<file path="config.mk">
export PLATFORM = ihp-sg13g2
export DESIGN_NAME = mips_mc_ctrl
export DESIGN_NICKNAME = d
export VERILOG_FILES = /design/src/rtl/mips_pkg.sv /design/src/rtl/mips_mc_outdec.sv /design/src/rtl/mips_mc_ctrl.sv
export SDC_FILE = /design/constraint.sdc
export NUM_CORES = 1
export LEC_CHECK = 0
export ABC_AREA = 0
export BUFFER_PORTS_ARGS = -buffer_cell sg13g2_buf_1
export CAP_MARGIN = 20
export CORE_AREA = 18 18 81 84
export DETAILED_ROUTE_END_ITERATION = 7
export DIE_AREA = 0 0 99 102
export SYNTH_ARGS = -nofsm -noshare
export SYNTH_HDL_FRONTEND = slang
export SYNTH_SLANG_ARGS = --single-unit
</file>
<file path="constraint.sdc">
create_clock -name clk -period 1.64 [get_ports clk]
set_input_delay 0.246 -clock clk [delete_from_list [all_inputs] [get_ports clk]]
set_output_delay 0.246 -clock clk [all_outputs]
set_load 0.005 [all_outputs]
</file>
<file path="src/rtl/mips_pkg.sv">
// Shared types and encodings for the multicycle MIPS controller.
// State numbering is visible on state_o; encodings 13-15 are unused.
package mips_pkg;

   typedef enum logic [3:0] {
      StFetch    = 4'd0,
      StDecode   = 4'd1,
      StMemAdr   = 4'd2,
      StMemRd    = 4'd3,
      StMemWb    = 4'd4,
      StMemWr    = 4'd5,
      StRtExec   = 4'd6,
      StAluWb    = 4'd7,
      StBranch   = 4'd8,
      StAddiExec = 4'd9,
      StAddiWb   = 4'd10,
      StJump     = 4'd11,
      StJr       = 4'd12
   } state_e;

   localparam logic [5:0] OP_RTYPE = 6'b000000;
   localparam logic [5:0] OP_LW    = 6'b100011;
   localparam logic [5:0] OP_SW    = 6'b101011;
   localparam logic [5:0] OP_BEQ   = 6'b000100;
   localparam logic [5:0] OP_BNE   = 6'b000101;
   localparam logic [5:0] OP_ADDI  = 6'b001000;
   localparam logic [5:0] OP_J     = 6'b000010;

   localparam logic [5:0] FUNCT_JR = 6'b001000;

   localparam logic [1:0] PCSRC_PLUS4 = 2'b00;
   localparam logic [1:0] PCSRC_BTA   = 2'b01;
   localparam logic [1:0] PCSRC_JTA   = 2'b10;
   localparam logic [1:0] PCSRC_RS    = 2'b11;

   localparam logic [1:0] ALUOP_ADD   = 2'b00;
   localparam logic [1:0] ALUOP_SUB   = 2'b01;
   localparam logic [1:0] ALUOP_FUNCT = 2'b10;

   localparam logic [1:0] ALUSRCB_REG  = 2'b00;
   localparam logic [1:0] ALUSRCB_FOUR = 2'b01;
   localparam logic [1:0] ALUSRCB_IMM  = 2'b10;
   localparam logic [1:0] ALUSRCB_BOFS = 2'b11;

   typedef struct packed {
      logic       pc_en;
      logic [1:0] pcsrc;
      logic       iord;
      logic       irwrite;
      logic       memwrite;
      logic       regdst;
      logic       memtoreg;
      logic       regwrite;
      logic       alusrca;
      logic [1:0] alusrcb;
      logic [1:0] aluop;
   } ctrl_t;

endpackage

</file>
<file path="src/rtl/mips_mc_outdec.sv">
// Moore output decode for the multicycle controller; only the PC and IR
// enables look at live inputs (mem_ready, zero).
module mips_mc_outdec
   import mips_pkg::*;
(
   input  state_e     state,
   input  logic [5:0] op,
   input  logic       zero,
   input  logic       mem_ready,
   output ctrl_t      ctrl
);

   always_comb begin
      ctrl = '0;
      case (state)
         StFetch: begin
            ctrl.irwrite = mem_ready;
            ctrl.pc_en   = mem_ready;
            ctrl.alusrcb = ALUSRCB_FOUR;
            ctrl.aluop   = ALUOP_ADD;
            ctrl.pcsrc   = PCSRC_PLUS4;
         end
         StDecode: begin
            ctrl.alusrcb = ALUSRCB_BOFS;
            ctrl.aluop   = ALUOP_ADD;
         end
         StMemAdr: begin
            ctrl.alusrca = 1'b1;
            ctrl.alusrcb = ALUSRCB_IMM;
         end
         StMemRd: ctrl.iord = 1'b1;
         StMemWb: begin
            ctrl.memtoreg = 1'b1;
            ctrl.regwrite = 1'b1;
         end
         StMemWr: begin
            ctrl.iord     = 1'b1;
            ctrl.memwrite = 1'b1;
         end
         StRtExec: begin
            ctrl.alusrca = 1'b1;
            ctrl.alusrcb = ALUSRCB_REG;
            ctrl.aluop   = ALUOP_FUNCT;
         end
         StAluWb: begin
            ctrl.regdst   = 1'b1;
            ctrl.regwrite = 1'b1;
         end
         StBranch: begin
            ctrl.alusrca = 1'b1;
            ctrl.alusrcb = ALUSRCB_REG;
            ctrl.aluop   = ALUOP_SUB;
            ctrl.pcsrc   = PCSRC_BTA;
            // bne takes the branch when the compare is unequal
            ctrl.pc_en   = (op == OP_BNE) ? ~zero : zero;
         end
         StAddiExec: begin
            ctrl.alusrca = 1'b1;
            ctrl.alusrcb = ALUSRCB_IMM;
            ctrl.aluop   = ALUOP_ADD;
         end
         StAddiWb: ctrl.regwrite = 1'b1;
         StJump: begin
            ctrl.pcsrc = PCSRC_JTA;
            ctrl.pc_en = 1'b1;
         end
         StJr: begin
            ctrl.pcsrc = PCSRC_RS;
            ctrl.pc_en = 1'b1;
         end
         default: ctrl = '0;
      endcase
   end

endmodule

</file>
<file path="src/rtl/mips_mc_ctrl.sv">
// Multicycle MIPS control FSM: state register and next-state logic, with
// write enables squashed combinationally while rst is high.
module mips_mc_ctrl
   import mips_pkg::*;
(
   input  logic       clk,
   input  logic       rst,
   input  logic [5:0] op,
   input  logic [5:0] funct,
   input  logic       zero,
   input  logic       mem_ready,
   output logic       pc_en,
   output logic [1:0] pcsrc,
   output logic       iord,
   output logic       irwrite,
   output logic       memwrite,
   output logic       regdst,
   output logic       memtoreg,
   output logic       regwrite,
   output logic       alusrca,
   output logic [1:0] alusrcb,
   output logic [1:0] aluop,
   output logic [3:0] state_o
);

   state_e state_q;
   ctrl_t  ctrl;

   always_ff @(posedge clk or posedge rst) begin
      if (rst) begin
         state_q <= StFetch;
      end else begin
         case (state_q)
            StFetch:  if (mem_ready) state_q <= StDecode;
            StDecode: begin
               case (op)
                  OP_LW, OP_SW:    state_q <= StMemAdr;
                  OP_RTYPE:        state_q <= (funct == FUNCT_JR) ? StJr : StRtExec;
                  OP_BEQ, OP_BNE:  state_q <= StBranch;
                  OP_ADDI:         state_q <= StAddiExec;
                  OP_J:            state_q <= StJump;
                  default:         state_q <= StFetch;
               endcase
            end
            StMemAdr:   state_q <= (op == OP_SW) ? StMemWr : StMemRd;
            StMemRd:    if (mem_ready) state_q <= StMemWb;
            StMemWr:    if (mem_ready) state_q <= StFetch;
            StRtExec:   state_q <= StAluWb;
            StAddiExec: state_q <= StAddiWb;
            StMemWb, StAluWb, StBranch, StAddiWb, StJump, StJr: state_q <= StFetch;
            default:    state_q <= StFetch;
         endcase
      end
   end

   mips_mc_outdec u_outdec (
      .state     (state_q),
      .op        (op),
      .zero      (zero),
      .mem_ready (mem_ready),
      .ctrl      (ctrl)
   );

   assign pc_en    = ctrl.pc_en    & ~rst;
   assign irwrite  = ctrl.irwrite  & ~rst;
   assign memwrite = ctrl.memwrite & ~rst;
   assign regwrite = ctrl.regwrite & ~rst;
   assign pcsrc    = ctrl.pcsrc;
   assign iord     = ctrl.iord;
   assign regdst   = ctrl.regdst;
   assign memtoreg = ctrl.memtoreg;
   assign alusrca  = ctrl.alusrca;
   assign alusrcb  = ctrl.alusrcb;
   assign aluop    = ctrl.aluop;
   assign state_o  = state_q;

endmodule

</file>
==> out/summary.txt, run 1 <==
==================================================================================
Hold Vio Cnt, Final                                                              0
TritonCTS buffer count                                                           3
Root buf cell                                                         sg13g2_buf_2
Post-layout min period                                                     1310 ps
List of cells traversed by the critical path                          buf_1, buf_2, nand2b_1, or2_1, a21oi_1, buf_1
Worst-margin pin slew                                                       192 ps
CTS H-Tree Depth                                                                 1
Setup repair after global routing missed its margin                             no
YS warnings                                                                      1
Fmax                                                                       762 MHz
Total clock sinks                                                                4
Routed wire length on Metal3                                               1.19 mm
Cell with the most instances on the worst path                        sg13g2_buf_1
Layout area overhead                                                         25.2%
Data arrival at the endpoint of the critical path                          1070 ps
Max-cap check violation count                                                    0
Overall Global Routing Usage                                                 3.99%
Syn Inst Count                                                                  83
Remaining number of nets flagged by the antenna check after routing              0
Slowest cell delay on critical path                                         210 ps
DRC marker count from the first detailed-route iteration                        84
Maximum fanout along the worst path                                              8
Yosys reg bits                                                                   4
Count of distinct cell types in the synthesized netlist                         29
Die area                                                                10100 um^2
Total wire length after detailed routing                                   2.78 mm
Ranking of synthesized cells by area                                  sg13g2_dfrbpq_1, sg13g2_nor2_1, sg13g2_nor4_2
Power density over the cells                                           472 nW/um^2
Number of antenna violations at the first check in global routing                0
Buffers inserted during post-CTS setup optimization                              0
Final weighted congestion of routability-driven global placement             0.568
Cell family with most CP delay                                        buffers and inverters
Clk pin slew, worst setup/hold paths                                         30 ps
Post-synthesis average cell area                                         12.3 um^2
Standard cell area after detailed placement                              1250 um^2
Yosys top cell by area                                                sg13g2_dfrbpq_1
Fraction of final layout cells sized beyond drive strength 1                 10.7%
Result of the run                                                        completed
Topmost layer with routed signal wires                                      Metal4
Count of endpoints failing setup in the final report                             0
Cell leakage power                                                        0.171 uW
Std cell rows                                                                   17
Number of placed instances, taps included                                      118
Fillcell total                                                                 295
Largest net degree at the start of global routing                                9
First-pass GRT wire length                                                 4.51 mm
Tightest Hold Check Type                                                    in2reg
Number of max-fanout violations in the final report                              0
Main flop type after synthesis                                        sg13g2_dfrbpq_1
Worst slew margin relative to its limit                                      92.4%
Count leader, synth                                                   sg13g2_nor2_1
Via density                                                                   5.86
Post-synthesis net count                                                        99
Final critical-path share of the clock period                                80.0%
Routed length per instance                                                 23.0 um
Via count of the routed design                                                 709
Hold slack final                                                            348 ps
Critical Path Start Type                                                      flop
Detailed-placement wirelength estimate                                     2.42 mm
Kind of capture point of the worst setup path                         primary output
Maximum buffer depth of the clock tree                                           2
TritonCTS clock tree                                                          done
Synthesized area                                                         1020 um^2
Clock Latency Late Sink                                                     140 ps
Count of buffers from port buffering                                            33
Metal4 WL post-DR                                                            67 um
Total buffers and inverters traversed by the critical path                       3
Wl on Metal2                                                               1.52 mm
Setup TNS                                                                     0 ps
CP Class                                                                   reg2out
Layout Nets                                                                    139
Boundary Pins                                                                   34
Area of the core region                                                  4010 um^2
Vias in the first global route                                                 725
Share of Yosys cell area claimed by the top area cell type                   19.2%
Required time at the worst-slack endpoint                                  1390 ps
Non-filler cells in the finished layout                                        121
Final Skew                                                                 1.27 ps
Worst IR Drop VDD                                                          3810 uV
Die Width                                                                    99 um
Sequential area share after synthesis                                        19.2%
Number of flip-flops in the largest register                                     4
Count of inserted tapcells                                                       0
Die boundary height                                                         102 um
Number of gates given a new drive strength after cts                             0
Residual DRC count                                                               0
Starting density of the core                                                 25.5%
Final std cell area, no fill                                             1280 um^2
Top cells by count, synth                                             sg13g2_nor2_1, sg13g2_a21oi_1, sg13g2_o21ai_1, sg13g2_inv_1, sg13g2_nor3_1
Final max-slew violation count                                                   0
Hold Buf Count CTS                                                               0
Global route total overflow                                                      0
Worst-path cell with the longest stage delay                          sg13g2_dfrbpq_1
Final antenna diode count                                                        0
Utilization after layout                                                     31.9%
Drt first pass iters                                                             4
==================================================================================
## layer usage
metal   GRT usage [%]  vias up
Metal5              0        -
Metal4              0        0
Metal3           5.72       15
Metal1              -      379
Metal2           10.8      315
## cells in the final DEF, fill, tap and decap left out
master,instances
sg13g2_buf_2,4
sg13g2_nor3_2,3
sg13g2_dfrbpq_1,4
sg13g2_nor4_2,3
sg13g2_or2_1,2
sg13g2_nand3b_1,2
sg13g2_nand3_1,3
sg13g2_nor4_1,1
sg13g2_a221oi_1,1
sg13g2_mux2_1,1
sg13g2_nand2_1,3
sg13g2_a21oi_1,7
sg13g2_xnor2_1,1
sg13g2_nand2b_1,4
sg13g2_and3_1,3
sg13g2_inv_1,6
sg13g2_nor3_1,5
sg13g2_nand4_1,1
sg13g2_o21ai_1,7
sg13g2_nor2b_1,2
sg13g2_nand2b_2,2
sg13g2_buf_1,37
sg13g2_a22oi_1,4
sg13g2_and2_1,1
sg13g2_nor2b_2,1
sg13g2_or3_1,1
sg13g2_nor2_1,10
sg13g2_a21o_1,2
## cells by family (layout without fill, tap and decap cells)
logic type / Yosys count / count (layout) / share of synthesized area [%]
and+or+nand+nor: 47 / 47 / 49.2
AOI/OAI and AO/OA: 21 / 21 / 20.6
buffers and inverters: 9 / 47 / 7.82
DFF: 4 / 4 / 19.2
xor gates and xnor gates: 1 / 1 / 1.42
muxes: 1 / 1 / 1.78
## cell type report
cell class / instances / area [um^2] / share of cell area (%)
multi-input cells: 70 / 746 / 58.3
flip-flops and latches: 4 / 196 / 15.3
repair buffers: 38 / 278 / 21.7
inverters: 6 / 32.7 / 2.55
clock buffers: 3 / 27.2 / 2.13
## path summary, 6_finish.rpt
kind	slack (ps)	cells past startpoint	startpoint	to
worst max-delay path	330	6	state_o[1]	alusrcb[1]
worst min-delay path	350	3	op[2]	state_o[3]
worst max register to register	520	6	state_o[1]	state_o[1]
worst min register to register	440	2	state_o[3]	state_o[0]
max in group asynchronous	1160	2	rst	state_o[3]
min in group asynchronous	460	2	rst	state_o[1]
## per-stage QoR
stage | total power, uW | setup WS [ps]
floorplan | 433 | 707
detailed placement | 551 | 418
global route | 658 | 223
CTS | 612 | 308
global placement | 541 | 463
finish | 603 | 328
## worst min-delay path, delay by kind of cell
family / cells / cell delay [ps]
AOI/OAI and AO/OA: 2 / 120
buffers and inverters: 1 / 80
## power by group
group          switching [uW]  internal [uW]
Clock                    23.8           35.6
Combinational             191            149
Sequential               29.8            175
No activity file was read; power rests on OpenSTA's default activity.
==> run 2: changes to the inputs <==
- ABC_AREA: 0 -> 1
- clock period: 1.64 -> 1.3 ns (I/O delays scaled with it)
==> run 2 against run 1 <==
Effect of this change:
- routed wire length down 1.9%
- sequential share of layout area up 0.20 points
- register-to-register slack worse by 190 ps
- core utilization down 0.41 points
- clock-buffer cell count unchanged
- cell area down 1.3%
- first-iteration DRC count down 56%
- critical path depth unchanged
- highest routed layer unchanged
==> out/summary.txt, run 2 <==
==================================================================================
YS warnings                                                                      1
Root buf cell                                                         sg13g2_buf_2
Fillcell total                                                                 300
Global route total overflow                                                      0
Ranking of synthesized cells by area                                  sg13g2_dfrbpq_1, sg13g2_nand2_1, sg13g2_nor2_1
Setup repair after global routing missed its margin                             no
Metal4 WL post-DR                                                            87 um
Syn Inst Count                                                                 101
Count of endpoints failing setup in the final report                             0
Critical Path Start Type                                                      flop
Largest net degree at the start of global routing                                9
TritonCTS clock tree                                                          done
Launch point of the worst hold path                                      mem_ready
Worst slew margin relative to its limit                                      87.5%
Data arrival at the endpoint of the critical path                           990 ps
DRC marker count from the first detailed-route iteration                        37
Final weighted congestion of routability-driven global placement             0.496
Final max-slew violation count                                                   0
Total wire length after detailed routing                                   2.73 mm
Std cell rows                                                                   17
Top cells by count, synth                                             sg13g2_nand2_1, sg13g2_nor2_1, sg13g2_inv_1, sg13g2_nand3_1, sg13g2_a21oi_1
Total clock sinks                                                                4
Count of distinct cell types in the synthesized netlist                         19
Number of max-fanout violations in the final report                              0
Required time at the worst-slack endpoint                                  1110 ps
Topmost layer with routed signal wires                                      Metal4
Starting density of the core                                                 24.8%
CTS H-Tree Depth                                                                 1
TritonCTS buffer count                                                           3
Final antenna diode count                                                        0
Layout area overhead                                                         26.8%
Layout Nets                                                                    155
First-pass GRT wire length                                                 4.34 mm
Cell with the most instances on the worst path                        sg13g2_a21oi_1
Boundary Pins                                                                   34
Count of inserted tapcells                                                       0
Count leader, synth                                                   sg13g2_nand2_1
Routed length per instance                                                 19.9 um
Worst-path cell with the longest stage delay                          sg13g2_dfrbpq_1
Count of buffers from port buffering                                            33
Remaining number of nets flagged by the antenna check after routing              0
Synthesized area                                                          996 um^2
Kind of capture point of the worst setup path                         primary output
Via count of the routed design                                                 720
Residual DRC count                                                               0
Routed wire length on Metal3                                               1.06 mm
Post-layout min period                                                     1190 ps
Leading cell type in the layout, fill and taps excluded               sg13g2_buf_1
CP Class                                                                   reg2out
Sequential area share after synthesis                                        19.7%
Post-synthesis net count                                                       117
Hold Vio Cnt, Final                                                              0
Cell leakage power                                                        0.171 uW
Slowest cell delay on critical path                                         250 ps
Result of the run                                                        completed
Power density over the cells                                           646 nW/um^2
Detailed-placement wirelength estimate                                     2.43 mm
Most frequent cells in the layout                                     sg13g2_buf_1, sg13g2_nand2_1, sg13g2_nor2_1, sg13g2_inv_1, sg13g2_nand3_1
Final Skew                                                                 1.11 ps
Post-synthesis average cell area                                         9.86 um^2
Worst IR Drop VDD                                                          3930 uV
Clock Latency Late Sink                                                     140 ps
Post-route setup slack                                                      113 ps
Maximum buffer depth of the clock tree                                           2
Die Width                                                                    99 um
Worst setup timing slack at the placement stage                             258 ps
R2R Path Start                                                          state_o[1]
Final critical-path share of the clock period                                91.3%
Maximum fanout along the worst path                                              8
Worst-margin pin slew                                                       314 ps
Setup TNS                                                                     0 ps
Number of flip-flops in the largest register                                     4
Wl on Metal2                                                               1.58 mm
Drt first pass iters                                                             4
Fraction of final layout cells sized beyond drive strength 1                 12.4%
Number of gates given a new drive strength after cts                             0
Yosys top cell by area                                                sg13g2_dfrbpq_1
Hold Buf Count CTS                                                               0
Max-cap check violation count                                                    0
Area of the core region                                                  4010 um^2
Main flop type after synthesis                                        sg13g2_dfrbpq_1
Tightest Hold Check Type                                                    in2reg
Vias in the first global route                                                 716
Launch point of the worst path                                          state_o[2]
Fmax                                                                       843 MHz
Number of antenna violations at the first check in global routing                0
Clk pin slew, worst setup/hold paths                                         30 ps
Overall Global Routing Usage                                                 3.85%
Yosys reg bits                                                                   4
Via density                                                                   5.26
Die area                                                                10100 um^2
Buffers inserted during post-CTS setup optimization                              0
List of cells traversed by the critical path                          inv_1, nand2_1, o21ai_1, a21oi_1, a21oi_1, buf_1
Die boundary height                                                         102 um
Share of Yosys cell area claimed by the top area cell type                   19.7%
==================================================================================
run 2: through the flow:
step,cell area [um^2],util [%],total power [uW],std cells,hold slack (ps)
floorplan,996,-,583,101,346
global placement,1240,30.8,740,134,386
detailed placement,1240,30.8,748,134,379
CTS,1260,31.5,825,137,361
global route,1260,31.5,900,137,378
finish,1260,31.5,816,137,363
run 2: path summary, 6_finish.rpt:
path                       slack, ps  cells after the start    endpoint
setup / recovery                 110                      6       pc_en
min in group asynchronous        420                      2  state_o[3]
hold / removal                   360                      4  state_o[1]
hold reg to reg                  390                      2  state_o[2]
setup reg to reg                 330                      8  state_o[0]
max in group asynchronous        860                      2  state_o[0]
run 2: where the power goes:
group | internal, uW | switching (uW) | total (uW)
Combinational | 193 | 263 | 455
Clock | 44.9 | 30.0 | 75.1
Sequential | 230 | 55.5 | 286
Total | 468 | 348 | 816
run 2: worst max-delay path, delay by kind of cell (launching register included):
kind	cells	cell delay (ps)
buffers and inverters	2	170
and+or+nand+nor	1	150
DFF	1	250
AOI/OAI and AO/OA	3	290
run 2: cells by family after synthesis:
| logic type | synth area share, % |
|---|---|
| buffers and inverters | 8.93 |
| AND/OR/NAND/NOR | 61.0 |
| AO/OA/AOI/OAI | 10.4 |
| flip-flops | 19.7 |
run 2: routing by layer:
layer   track usage [%]  vias to the layer above
Metal5                0                        -
Metal4                0                        0
Metal3             5.24                       17
Metal2             10.7                      310
Metal1                -                      393
run 2: cell type report:
cell class	count	area, um^2	share of cell area, %
multi-input cells	82	711	56.3
inverters	15	88.9	7.04
repair buffers	33	240	19.0
flip-flops and latches	4	196	15.5
clock buffers	3	27.2	2.16
==> run 3: changes to the inputs <==
- CTS_BUF_LIST: default -> sg13g2_buf_2
- SYNTH_HIERARCHICAL: default -> 1
==> run 3 against run 2 <==
Effect of this change:
- cell area grew 17%
- via count increased by 13%
- worst hold slack gained 6.2 ps
- clock skew hardly changed
- global-route usage rose by 0.22 points
- synthesized cell count up 21%
- clock power shrank 2%
- routed wire length grew 5.2%
- total power up 5.1%
- highest routed layer unchanged
- sequential power decreased by 7.3%
- sequential share of layout area down 2.3 points
==> out/summary.txt, run 3 <==
==================================================================================
Layout Nets                                                                    180
Clock Latency Late Sink                                                     130 ps
Ranking of synthesized cells by area                                  sg13g2_dfrbpq_1, sg13g2_nand2_1, sg13g2_nor2_1
Final antenna diode count                                                        0
Vias in the first global route                                                 798
Worst-margin pin slew                                                       209 ps
Setup TNS                                                                     0 ps
Die boundary height                                                         102 um
Data arrival at the endpoint of the critical path                           940 ps
Post-synthesis average cell area                                         9.73 um^2
Std cell rows                                                                   17
Total clock sinks                                                                4
Global route total overflow                                                      0
Residual DRC count                                                               0
Final weighted congestion of routability-driven global placement             0.534
Most frequent cells in the layout                                     sg13g2_buf_1, sg13g2_nand2_1, sg13g2_inv_1, sg13g2_nor2_1, sg13g2_nand3_1
Worst slew margin relative to its limit                                      91.7%
Routed length per instance                                                 17.7 um
Post-route setup slack                                                      165 ps
Maximum buffer depth of the clock tree                                           2
Via density                                                                   5.02
Drt first pass iters                                                             4
Number of flip-flops in the largest register                                     4
Non-filler cells in the finished layout                                        162
Tightest Hold Check Type                                                    in2reg
Final Skew                                                                0.677 ps
Final max-slew violation count                                                   0
Count of buffers from port buffering                                            33
Die Width                                                                    99 um
Worst setup timing slack at the placement stage                             153 ps
Overall Global Routing Usage                                                 4.07%
Count of distinct cell types in the synthesized netlist                         17
Layout area overhead                                                         24.9%
Maximum fanout along the worst path                                              7
Largest net degree at the start of global routing                                8
Number of placed instances, taps included                                      159
Power density over the cells                                           579 nW/um^2
Area of the core region                                                  4010 um^2
YS warnings                                                                      4
Sequential area share after synthesis                                        16.5%
Boundary Pins                                                                   34
Buffers inserted during post-CTS setup optimization                              0
Share of Yosys cell area claimed by the top area cell type                   16.5%
Total wire length after detailed routing                                   2.87 mm
Count leader, synth                                                   sg13g2_nand2_1
Synthesized area                                                         1190 um^2
Kind of capture point of the worst setup path                         primary output
Cell leakage power                                                        0.160 uW
CTS H-Tree Depth                                                                 1
Launch point of the worst hold path                                      mem_ready
Hold Vio Cnt, Final                                                              0
Required time at the worst-slack endpoint                                  1110 ps
Setup repair after global routing missed its margin                             no
Detailed-placement wirelength estimate                                     2.57 mm
Count of inserted tapcells                                                       0
Launch point of the worst path                                          state_o[3]
R2R Path Start                                                          state_o[1]
Fmax                                                                       881 MHz
Final critical-path share of the clock period                                87.3%
First-pass GRT wire length                                                 4.69 mm
Worst IR Drop VDD                                                          3540 uV
Remaining number of nets flagged by the antenna check after routing              0
Main flop type after synthesis                                        sg13g2_dfrbpq_1
Clk pin slew, worst setup/hold paths                                         30 ps
Number of max-fanout violations in the final report                              0
Count of endpoints failing setup in the final report                             0
Die area                                                                10100 um^2
Number of antenna violations at the first check in global routing                0
Root buf cell                                                         sg13g2_buf_2
Fraction of final layout cells sized beyond drive strength 1                 17.9%
Leading cell type in the layout, fill and taps excluded               sg13g2_buf_1
CP Class                                                                   reg2out
Post-synthesis net count                                                       138
Yosys reg bits                                                                   4
Post-layout min period                                                     1130 ps
Syn Inst Count                                                                 122
TritonCTS buffer count                                                           3
Critical Path Start Type                                                      flop
Max-cap check violation count                                                    0
Hold Buf Count CTS                                                               0
Number of gates given a new drive strength after cts                             0
Result of the run                                                        completed
Yosys top cell by area                                                sg13g2_dfrbpq_1
DRC marker count from the first detailed-route iteration                        39
TritonCTS clock tree                                                          done
Via count of the routed design                                                 814
Starting density of the core                                                 29.6%
Top cells by count, synth                                             sg13g2_nand2_1, sg13g2_inv_1, sg13g2_nor2_1, sg13g2_nand3_1, sg13g2_nand2_2
==================================================================================
run 3: changes by cell type after synthesis, moves of 2 or more:
| cell | previous run | this run |
|---|---|---|
| sg13g2_a21oi_1 | 6 | 1 |
| sg13g2_inv_2 | 1 | 4 |
| sg13g2_nor3_2 | 0 | 3 |
| sg13g2_nand3_1 | 7 | 12 |
| sg13g2_nand2b_2 | 2 | 0 |
| sg13g2_nor2_2 | 5 | 8 |
| sg13g2_inv_1 | 13 | 19 |
| sg13g2_nor2b_1 | 5 | 8 |
| sg13g2_nor2_1 | 17 | 15 |
| sg13g2_nand4_1 | 1 | 5 |
| sg13g2_nand2_2 | 5 | 9 |
run 3: cells by family (layout without fill, tap and decap cells):
group | Yosys count | after routing | synth area share [%]
buf+inv | 25 | 65 | 13.0
simple gates | 88 | 88 | 66.5
compound gates | 5 | 5 | 3.97
flops | 4 | 4 | 16.5
run 3: final cells by class:
class | instances | area [um^2]
clock buffer | 3 | 27.2
fill | 287 | 2530
inverter | 25 | 154
multi-input combinational | 93 | 836
sequential | 4 | 196
timing repair buffer | 37 | 269
run 3: worst paths after layout:
path                         endpoint  slack [ps]  cells after the start
max                          memwrite         170                      6
min                        state_o[0]         370                      5
max reg2reg                state_o[2]         170                      7
min reg2reg                state_o[2]         490                      3
max in group asynchronous  state_o[3]         880                      2
min in group asynchronous  state_o[1]         400                      2
run 3: report_power, final:
part,internal [uW],total [uW],switching (uW)
Sequential,224,265,41.2
Clock,44.9,73.5,28.5
Combinational,202,519,317
Total,471,858,387
run 3: metal layers:
layer   global-route usage (%)  vias up  wire length, um  share of wire [%]
Metal1                       -      462                -                  -
Metal2                    11.9      344             1750                 61
Metal3                    5.09        8             1100                 38
Metal4                       0        0               20               0.70
Metal5                       0        -                0                  0
run 3: critical path, stage by stage, from the launching register on:
cell and delay (ps):
sg13g2_dfrbpq_1 250, sg13g2_buf_1 140, sg13g2_nor2_2 80, sg13g2_inv_2 50, sg13g2_nor3_2 90, sg13g2_nor2b_1 120
sg13g2_buf_1 90
run 3: through the flow:
| stage | hold WS, ps | instance area, um^2 | utilization [%] | power (uW) |
|---|---|---|---|---|
| finish | 370 | 1480 | 37.0 | 858 |
| global route | 384 | 1480 | 37.0 | 941 |
| CTS | 367 | 1480 | 37.0 | 867 |
| detailed placement | 484 | 1460 | 36.3 | 792 |
| global placement | 477 | 1460 | 36.3 | 776 |
| floorplan | 370 | 1190 | - | 613 |
